===== src/rtl/wb_pack_sat_multi_pkg.sv =====
// Shared definitions for the write-back packer: default widths, FSM state
// encodings and saturation bounds expressed as functions of the output width.
package wb_pack_sat_multi_pkg;

  localparam int DEF_NUM_CH         = 2;
  localparam int DEF_NUM_TERMS      = 5;
  localparam int DEF_IN_W           = 10;
  localparam int DEF_OUT_W          = 8;
  localparam int DEF_BYTES_PER_WORD = 8;
  localparam int DEF_ADDR_W         = 12;

  localparam logic [2:0] ST_IDLE     = 3'd0;
  localparam logic [2:0] ST_RUN      = 3'd1;
  localparam logic [2:0] ST_DRAIN    = 3'd2;
  localparam logic [2:0] ST_FLUSH_WR = 3'd3;
  localparam logic [2:0] ST_DONE     = 3'd4;

  function automatic int sat_max(input int out_w);
    return (1 << (out_w - 1)) - 1;
  endfunction

  function automatic int sat_min(input int out_w);
    return -(1 << (out_w - 1));
  endfunction

endpackage


===== src/rtl/wb_sum_sat.sv =====
// One channel of the write-back datapath: registered sum of NUM_TERMS signed
// partial sums, then a registered clamp to signed OUT_W (ReLU first under WB_RELU_EN).
module wb_sum_sat
  import wb_pack_sat_multi_pkg::*;
#(
  parameter int NUM_TERMS = DEF_NUM_TERMS,
  parameter int IN_W      = DEF_IN_W,
  parameter int OUT_W     = DEF_OUT_W
) (
  input  logic                        clk,
  input  logic                        rst,
  input  logic [NUM_TERMS*IN_W-1:0]   terms,
  output logic signed [OUT_W-1:0]     sat_out
);

  localparam int ACC_W = IN_W + $clog2(NUM_TERMS);
  localparam logic signed [ACC_W-1:0] SAT_HI = ACC_W'(sat_max(OUT_W));
  localparam logic signed [ACC_W-1:0] SAT_LO = ACC_W'(sat_min(OUT_W));

  logic signed [ACC_W-1:0] term_ext [NUM_TERMS];
  logic signed [ACC_W-1:0] sum_next;
  logic signed [ACC_W-1:0] acc_reg;
  logic signed [ACC_W-1:0] relu_val;
  logic signed [OUT_W-1:0] sat_next;
  logic signed [OUT_W-1:0] sat_reg;

  // ACC_W leaves room for NUM_TERMS full-scale terms, so the sum never wraps.
  for (genvar gi = 0; gi < NUM_TERMS; gi++) begin : g_ext
    assign term_ext[gi] = ACC_W'($signed(terms[gi*IN_W +: IN_W]));
  end

  always_comb begin
    sum_next = '0;
    for (int i = 0; i < NUM_TERMS; i++) begin
      sum_next = sum_next + term_ext[i];
    end
  end

  always_comb begin
    relu_val = acc_reg;
`ifdef WB_RELU_EN
    if (acc_reg[ACC_W-1]) relu_val = '0;
`endif
    if (relu_val > SAT_HI)      sat_next = SAT_HI[OUT_W-1:0];
    else if (relu_val < SAT_LO) sat_next = SAT_LO[OUT_W-1:0];
    else                        sat_next = relu_val[OUT_W-1:0];
  end

  always_ff @(posedge clk) begin
    if (rst) begin
      acc_reg <= '0;
      sat_reg <= '0;
    end else begin
      acc_reg <= sum_next;
      sat_reg <= sat_next;
    end
  end

  assign sat_out = sat_reg;

endmodule


===== src/rtl/wb_pack_sat_multi.sv =====
// Write-back stage: per-channel sum/saturate, pack BYTES_PER_WORD results per
// BRAM word, auto-incrementing addresses, flush of a partial word. Option: WB_RELU_EN.
module wb_pack_sat_multi
  import wb_pack_sat_multi_pkg::*;
#(
  parameter int NUM_CH         = DEF_NUM_CH,
  parameter int NUM_TERMS      = DEF_NUM_TERMS,
  parameter int IN_W           = DEF_IN_W,
  parameter int OUT_W          = DEF_OUT_W,
  parameter int BYTES_PER_WORD = DEF_BYTES_PER_WORD,
  parameter int ADDR_W         = DEF_ADDR_W
) (
  input  logic                              clk,
  input  logic                              rst,
  input  logic                              start,
  input  logic [NUM_CH*ADDR_W-1:0]          base_addr,
  input  logic                              in_valid,
  input  logic [NUM_CH*NUM_TERMS*IN_W-1:0]  sum_in,
  input  logic                              flush,
  output logic                              in_ready,
  output logic                              we,
  output logic [NUM_CH*ADDR_W-1:0]          addr,
  output logic [NUM_CH*OUT_W*BYTES_PER_WORD-1:0] din,
  output logic                              done
);

  localparam int DATA_W = OUT_W * BYTES_PER_WORD;
  localparam int IDX_W  = $clog2(BYTES_PER_WORD);
  localparam logic [IDX_W-1:0] LAST_IDX = IDX_W'(BYTES_PER_WORD - 1);

  logic [2:0]       state_reg;
  logic             drain_cnt_reg;
  logic             v1_reg;
  logic             v2_reg;
  logic [IDX_W-1:0] byte_idx_reg;
  logic [IDX_W-1:0] byte_idx_next;
  logic             we_reg;
  logic             take;
  logic             lane_last;
  logic             drain_end;
  logic             flush_wr_go;
  logic             word_write;

  assign in_ready = (state_reg == ST_RUN);
  assign done     = (state_reg == ST_DONE);
  assign we       = we_reg;
  assign take     = in_valid && in_ready;

  assign lane_last     = v2_reg && (byte_idx_reg == LAST_IDX);
  assign byte_idx_next = !v2_reg  ? byte_idx_reg :
                         lane_last ? '0 : byte_idx_reg + IDX_W'(1);

  // The drain decision looks at the lane being written on the same edge, so the
  // last in-flight beat is already counted when choosing FLUSH_WR or DONE.
  assign drain_end   = (state_reg == ST_DRAIN) && drain_cnt_reg;
  assign flush_wr_go = drain_end && (byte_idx_next != '0);
  assign word_write  = lane_last || flush_wr_go;

  always_ff @(posedge clk) begin
    if (rst) begin
      state_reg     <= ST_IDLE;
      drain_cnt_reg <= 1'b0;
      v1_reg        <= 1'b0;
      v2_reg        <= 1'b0;
      byte_idx_reg  <= '0;
      we_reg        <= 1'b0;
    end else if (start) begin
      state_reg     <= ST_RUN;
      drain_cnt_reg <= 1'b0;
      v1_reg        <= 1'b0;
      v2_reg        <= 1'b0;
      byte_idx_reg  <= '0;
      we_reg        <= 1'b0;
    end else begin
      v1_reg       <= take;
      v2_reg       <= v1_reg;
      byte_idx_reg <= word_write ? '0 : byte_idx_next;
      we_reg       <= word_write;
      case (state_reg)
        ST_RUN: begin
          if (flush) begin
            state_reg     <= ST_DRAIN;
            drain_cnt_reg <= 1'b0;
          end
        end
        ST_DRAIN: begin
          drain_cnt_reg <= 1'b1;
          if (drain_cnt_reg) state_reg <= flush_wr_go ? ST_FLUSH_WR : ST_DONE;
        end
        ST_FLUSH_WR: state_reg <= ST_DONE;
        ST_DONE:     state_reg <= ST_IDLE;
        default:     state_reg <= ST_IDLE;
      endcase
    end
  end

  for (genvar gi = 0; gi < NUM_CH; gi++) begin : g_ch
    logic [OUT_W-1:0]  sat_lane;
    logic [DATA_W-1:0] shadow_reg;
    logic [DATA_W-1:0] word_next;
    logic [DATA_W-1:0] din_reg;
    logic [ADDR_W-1:0] addr_cnt_reg;
    logic [ADDR_W-1:0] addr_reg;

    wb_sum_sat #(
      .NUM_TERMS (NUM_TERMS),
      .IN_W      (IN_W),
      .OUT_W     (OUT_W)
    ) u_sum_sat (
      .clk     (clk),
      .rst     (rst),
      .terms   (sum_in[gi*NUM_TERMS*IN_W +: NUM_TERMS*IN_W]),
      .sat_out (sat_lane)
    );

    always_comb begin
      word_next = shadow_reg;
      if (v2_reg) word_next[byte_idx_reg*OUT_W +: OUT_W] = sat_lane;
    end

    // The address counter advances the cycle after we, so addr shows the
    // address actually written while we is high.
    always_ff @(posedge clk) begin
      if (rst) begin
        shadow_reg   <= '0;
        din_reg      <= '0;
        addr_cnt_reg <= '0;
        addr_reg     <= '0;
      end else if (start) begin
        shadow_reg   <= '0;
        addr_cnt_reg <= base_addr[gi*ADDR_W +: ADDR_W];
      end else begin
        if (we_reg) addr_cnt_reg <= addr_cnt_reg + ADDR_W'(1);
        if (word_write) begin
          shadow_reg <= '0;
          din_reg    <= word_next;
          addr_reg   <= addr_cnt_reg;
        end else if (v2_reg) begin
          shadow_reg <= word_next;
        end
      end
    end

    assign din[gi*DATA_W +: DATA_W]  = din_reg;
    assign addr[gi*ADDR_W +: ADDR_W] = addr_reg;
  end

endmodule


===== config.mk =====
export PLATFORM = ihp-sg13g2
export DESIGN_NAME = wb_pack_sat_multi
export DESIGN_NICKNAME = d
export VERILOG_FILES = /design/src/rtl/wb_pack_sat_multi_pkg.sv /design/src/rtl/wb_sum_sat.sv /design/src/rtl/wb_pack_sat_multi.sv
export SDC_FILE = /design/constraint.sdc
export NUM_CORES = 1
export LEC_CHECK = 0
export BUFFER_PORTS_ARGS = -buffer_cell sg13g2_buf_1
export CORE_ASPECT_RATIO = 0.6
export CORE_UTILIZATION = 35
export DETAILED_ROUTE_END_ITERATION = 7
export PLACE_DENSITY = 0.57
export REMOVE_ABC_BUFFERS = 1
export SYNTH_ARGS = -nofsm -noshare
export SYNTH_HDL_FRONTEND = slang
export SYNTH_SLANG_ARGS = --single-unit

===== constraint.sdc =====
create_clock -name clk -period 5.15 [get_ports clk]
set_input_delay 0.2575 -clock clk [delete_from_list [all_inputs] [get_ports clk]]
set_output_delay 0.2575 -clock clk [all_outputs]
set_load 0.01 [all_outputs]

==> impl_metrics.yaml <==
timing:
  maxSlewViolCount: 0
  rsz0062_at_grt: "false"
  skew_ps: 10.9
  whs_ps: 138
  worst_slew_pin_slew_ps: 578
  relSlewSlack_pct: 76.9
  finalCritPeriodShare_pct: 64.7
  setup_tns_ps: 0
  finalHoldViolations: 0
  max_freq_ghz: 0.300
  period_minus_slack_ps: 3330
  setup_viol: 0
  drv_fanout: 0
grt:
  antenna_found_initial: 2
  track_usage_pct: 7.74
  grt_pass1_vias: 17710
  grt_max_degree: 9
  grt_pass1_wl_mm: 122
  grt.overflow.total: 0
route:
  avgViaCountPerCell: 5.65
  wl_metal4_mm: 1.44
  drt-total-wl_mm: 78.8
  drc_errors: 0
  top_layer_used: "Metal5"
  dr.pass1.iters: 5
  wl_metal3_mm: 36.4
  drt-metal2-wl_mm: 41.0
  num_vias: 16853
  wire_per_inst_um: 26.4
  drtIter0Drc: 844
  postRouteAntennaNets: 0
yosys:
  yosys_warnings: 1
  synth_area_leader_cell: "dfrbpq_1"
  synth-simple-area-share_pct: 25.7
  avgSynthCellArea_um2: 15.5
  synth_xor_area_share_pct: 6.30
  synth_area_leaders: "dfrbpq_1 (47%), nor2_1 (8.9%), mux2_1 (6.7%), xnor2_1 (4.7%), nor3_1 (4.4%)"
  synth_mux_area_share_pct: 6.71
  synth_cell_types: 38
  netlist_area_um2: 37300
  ys_seq_area_share_pct: 46.8
  synth-seq-cells: 356
  synth_compound_area_share_pct: 8.32
  yosys.area.top_type_share_pct: 46.8
  synth_comb_area_leader: "simple AND/OR/NAND/NOR gates"
  synth_cells: 2402
cts:
  clkTransAtPathRegs_ps: 20
  clk_latency_ps: 280
  cts_tree: "built"
  cts_sinks: 356
  htree_levels: 3
  postCtsSetupBuffers: 0
  clockRootBuffer: "buf_16"
  hold_buffers: 0
  numCtsBuffers: 54
  clockBufferDepth: 3
  ctsResizeCount: 0
critical_path:
  crit_path_start: "sum_in[21]"
  r2r-start: "byte_idx_reg[1]$_SDFF_PP0_"
  crit_required_ps: 5310
  crit_path_start_kind: "primary input"
  crit_arrival_ps: 3490
  worstPathMaxFanout: 8
  reg2reg_slack_ps: 2560
  path_class: "primary input to register"
  end_kind: "register"
  crit_chain: "buf_1 -> xnor2_1 -> xnor2_1 -> nand2_1 -> xnor2_1 -> inv_1 -> nor2_1 -> a221oi_1 -> a221oi_1 -> a22oi_1 -> nor4_2 -> a221oi_1 -> a21oi_2 -> nand2_2 -> mux2_1 -> and4_1 -> mux2_1"
  max_stage_delay_ps: 430
  cp_slowest_cell: "a221oi_1"
power:
  leakage_nw: 4020
  power_w: 0.00753
  power.density_nw_per_um2: 173
  ir_worst_vdd_v: 0.00333
placement:
  dp_hpwl_mm: 63.7
  gp_congestion: 0.488
  dpl.cell_count: 2927
  io_buffers: 283
die:
  dieArea_um2: 131000
  die_y_um: 288
  io_pins: 284
  fp-row-count: 66
  start_util_pct: 35.5
  core_um2: 105000
  tapCellCount: 0
  die_x_um: 456
layout:
  register_area_um2: 17400
  synthToLayoutAreaGrowth_pct: 16.7
  final_cells: 2985
  final_net_count: 3112
  final_core_util_pct: 41.4
  diodes: 0
  drive_gt1_share_pct: 2.61
  multi_input_area_um2: 17500
  fillers: 6536
min_path:
  min_from: "in_valid"
  hp-class: "primary input to register"
status:
  outcome: "finished, final reports clean"
run:
  drv_cap: 0
## layout by cell type, fill, tap and decap left out, drive strengths merged
| cell | instances |
|---|---|
| nand3 | 41 |
| a221oi | 39 |
| a21oi | 127 |
| o21ai | 70 |
| nor4 | 30 |
| nand3b | 1 |
| nor3 | 182 |
| xnor2 | 120 |
| a22oi | 24 |
| or4 | 8 |
| nand4 | 22 |
| a21o | 36 |
| nor2 | 459 |
| xor2 | 42 |
| nand2b | 20 |
| nand2 | 159 |
| mux2 | 138 |
| nor2b | 124 |
| and4 | 7 |
| and3 | 9 |
| buf | 483 |
| or2 | 28 |
| inv | 50 |
| tiehi | 356 |
| and2 | 46 |
| dfrbpq | 356 |
| or3 | 8 |
## path summary, 6_finish.rpt
kind,to,depth (start not counted)
max reg2reg,g_ch[0].din_reg[19]$_SDFFE_PP0P_,10
min reg2reg,v2_reg$_SDFF_PP0_,1
min,v1_reg$_SDFF_PP0_,2
max,g_ch[0].u_sum_sat.acc_reg[10]$_SDFF_PP0_,17
## worst max-delay path, delay by kind of cell
kind                      cells  cell delay (ps)
xor gates and xnor gates      3              710
muxes                         2              320
AOI/OAI and AO/OA             5             1080
buffers and inverters         2              200
and+or+nand+nor               5              920
## routing by layer
metal	vias to the layer above	global-route usage [%]
Metal1	9038	-
Metal2	7523	18.5
Metal3	287	12.9
Metal4	5	0.0907
Metal5	-	0
## power breakdown
group          switching, W  total (W)  internal, W
sequential         0.000101    0.00403      0.00392
clock              0.000839    0.00245      0.00161
combinational      0.000649    0.00105     0.000404
total               0.00159    0.00753      0.00594
## area by class of cell
class,instances,area share [%]
inverters,49,0.613
clock inverters,1,0.0250
multi-input cells,1740,40.3
clock buffers,57,5.94
tie cells,356,5.94
flip-flops and latches,356,40.1
repair buffers,426,7.10
## cell families (layout without fill, tap and decap cells)
kind of cell           Yosys count  after routing
AND/OR/NAND/NOR               1144           1144
flip-flops                     356            356
buffers and inverters          305            533
AO/OA/AOI/OAI                  296            296
XOR/XNOR                       162            162
multiplexers                   138            138
other                            1            356
## through the flow
stage | setup WS [ps] | instance area [µm²]
floorplan | 471 | 37800
global placement | 1780 | 40900
detailed placement | 1580 | 40900
CTS | 1890 | 43500
global route | 1550 | 43500
finish | 1820 | 43500
## synth_stat cells (all sizes together)
| master | instances |
|---|---|
| xnor2 | 120 |
| and2 | 46 |
| nand3b | 1 |
| buf | 256 |
| and4 | 7 |
| a22oi | 24 |
| nor4 | 30 |
| xor2 | 42 |
| or4 | 8 |
| a21o | 36 |
| mux2 | 138 |
| nand4 | 22 |
| a221oi | 39 |
| inv | 49 |
| nand2 | 159 |
| or2 | 28 |
| nor2 | 459 |
| nand2b | 20 |
| nor3 | 182 |
| dfrbpq | 356 |
| tiehi | 1 |
| o21ai | 70 |
| and3 | 9 |
| nand3 | 41 |
| a21oi | 127 |
| or3 | 8 |
| nor2b | 124 |
Power figures use the tool's default switching activity.
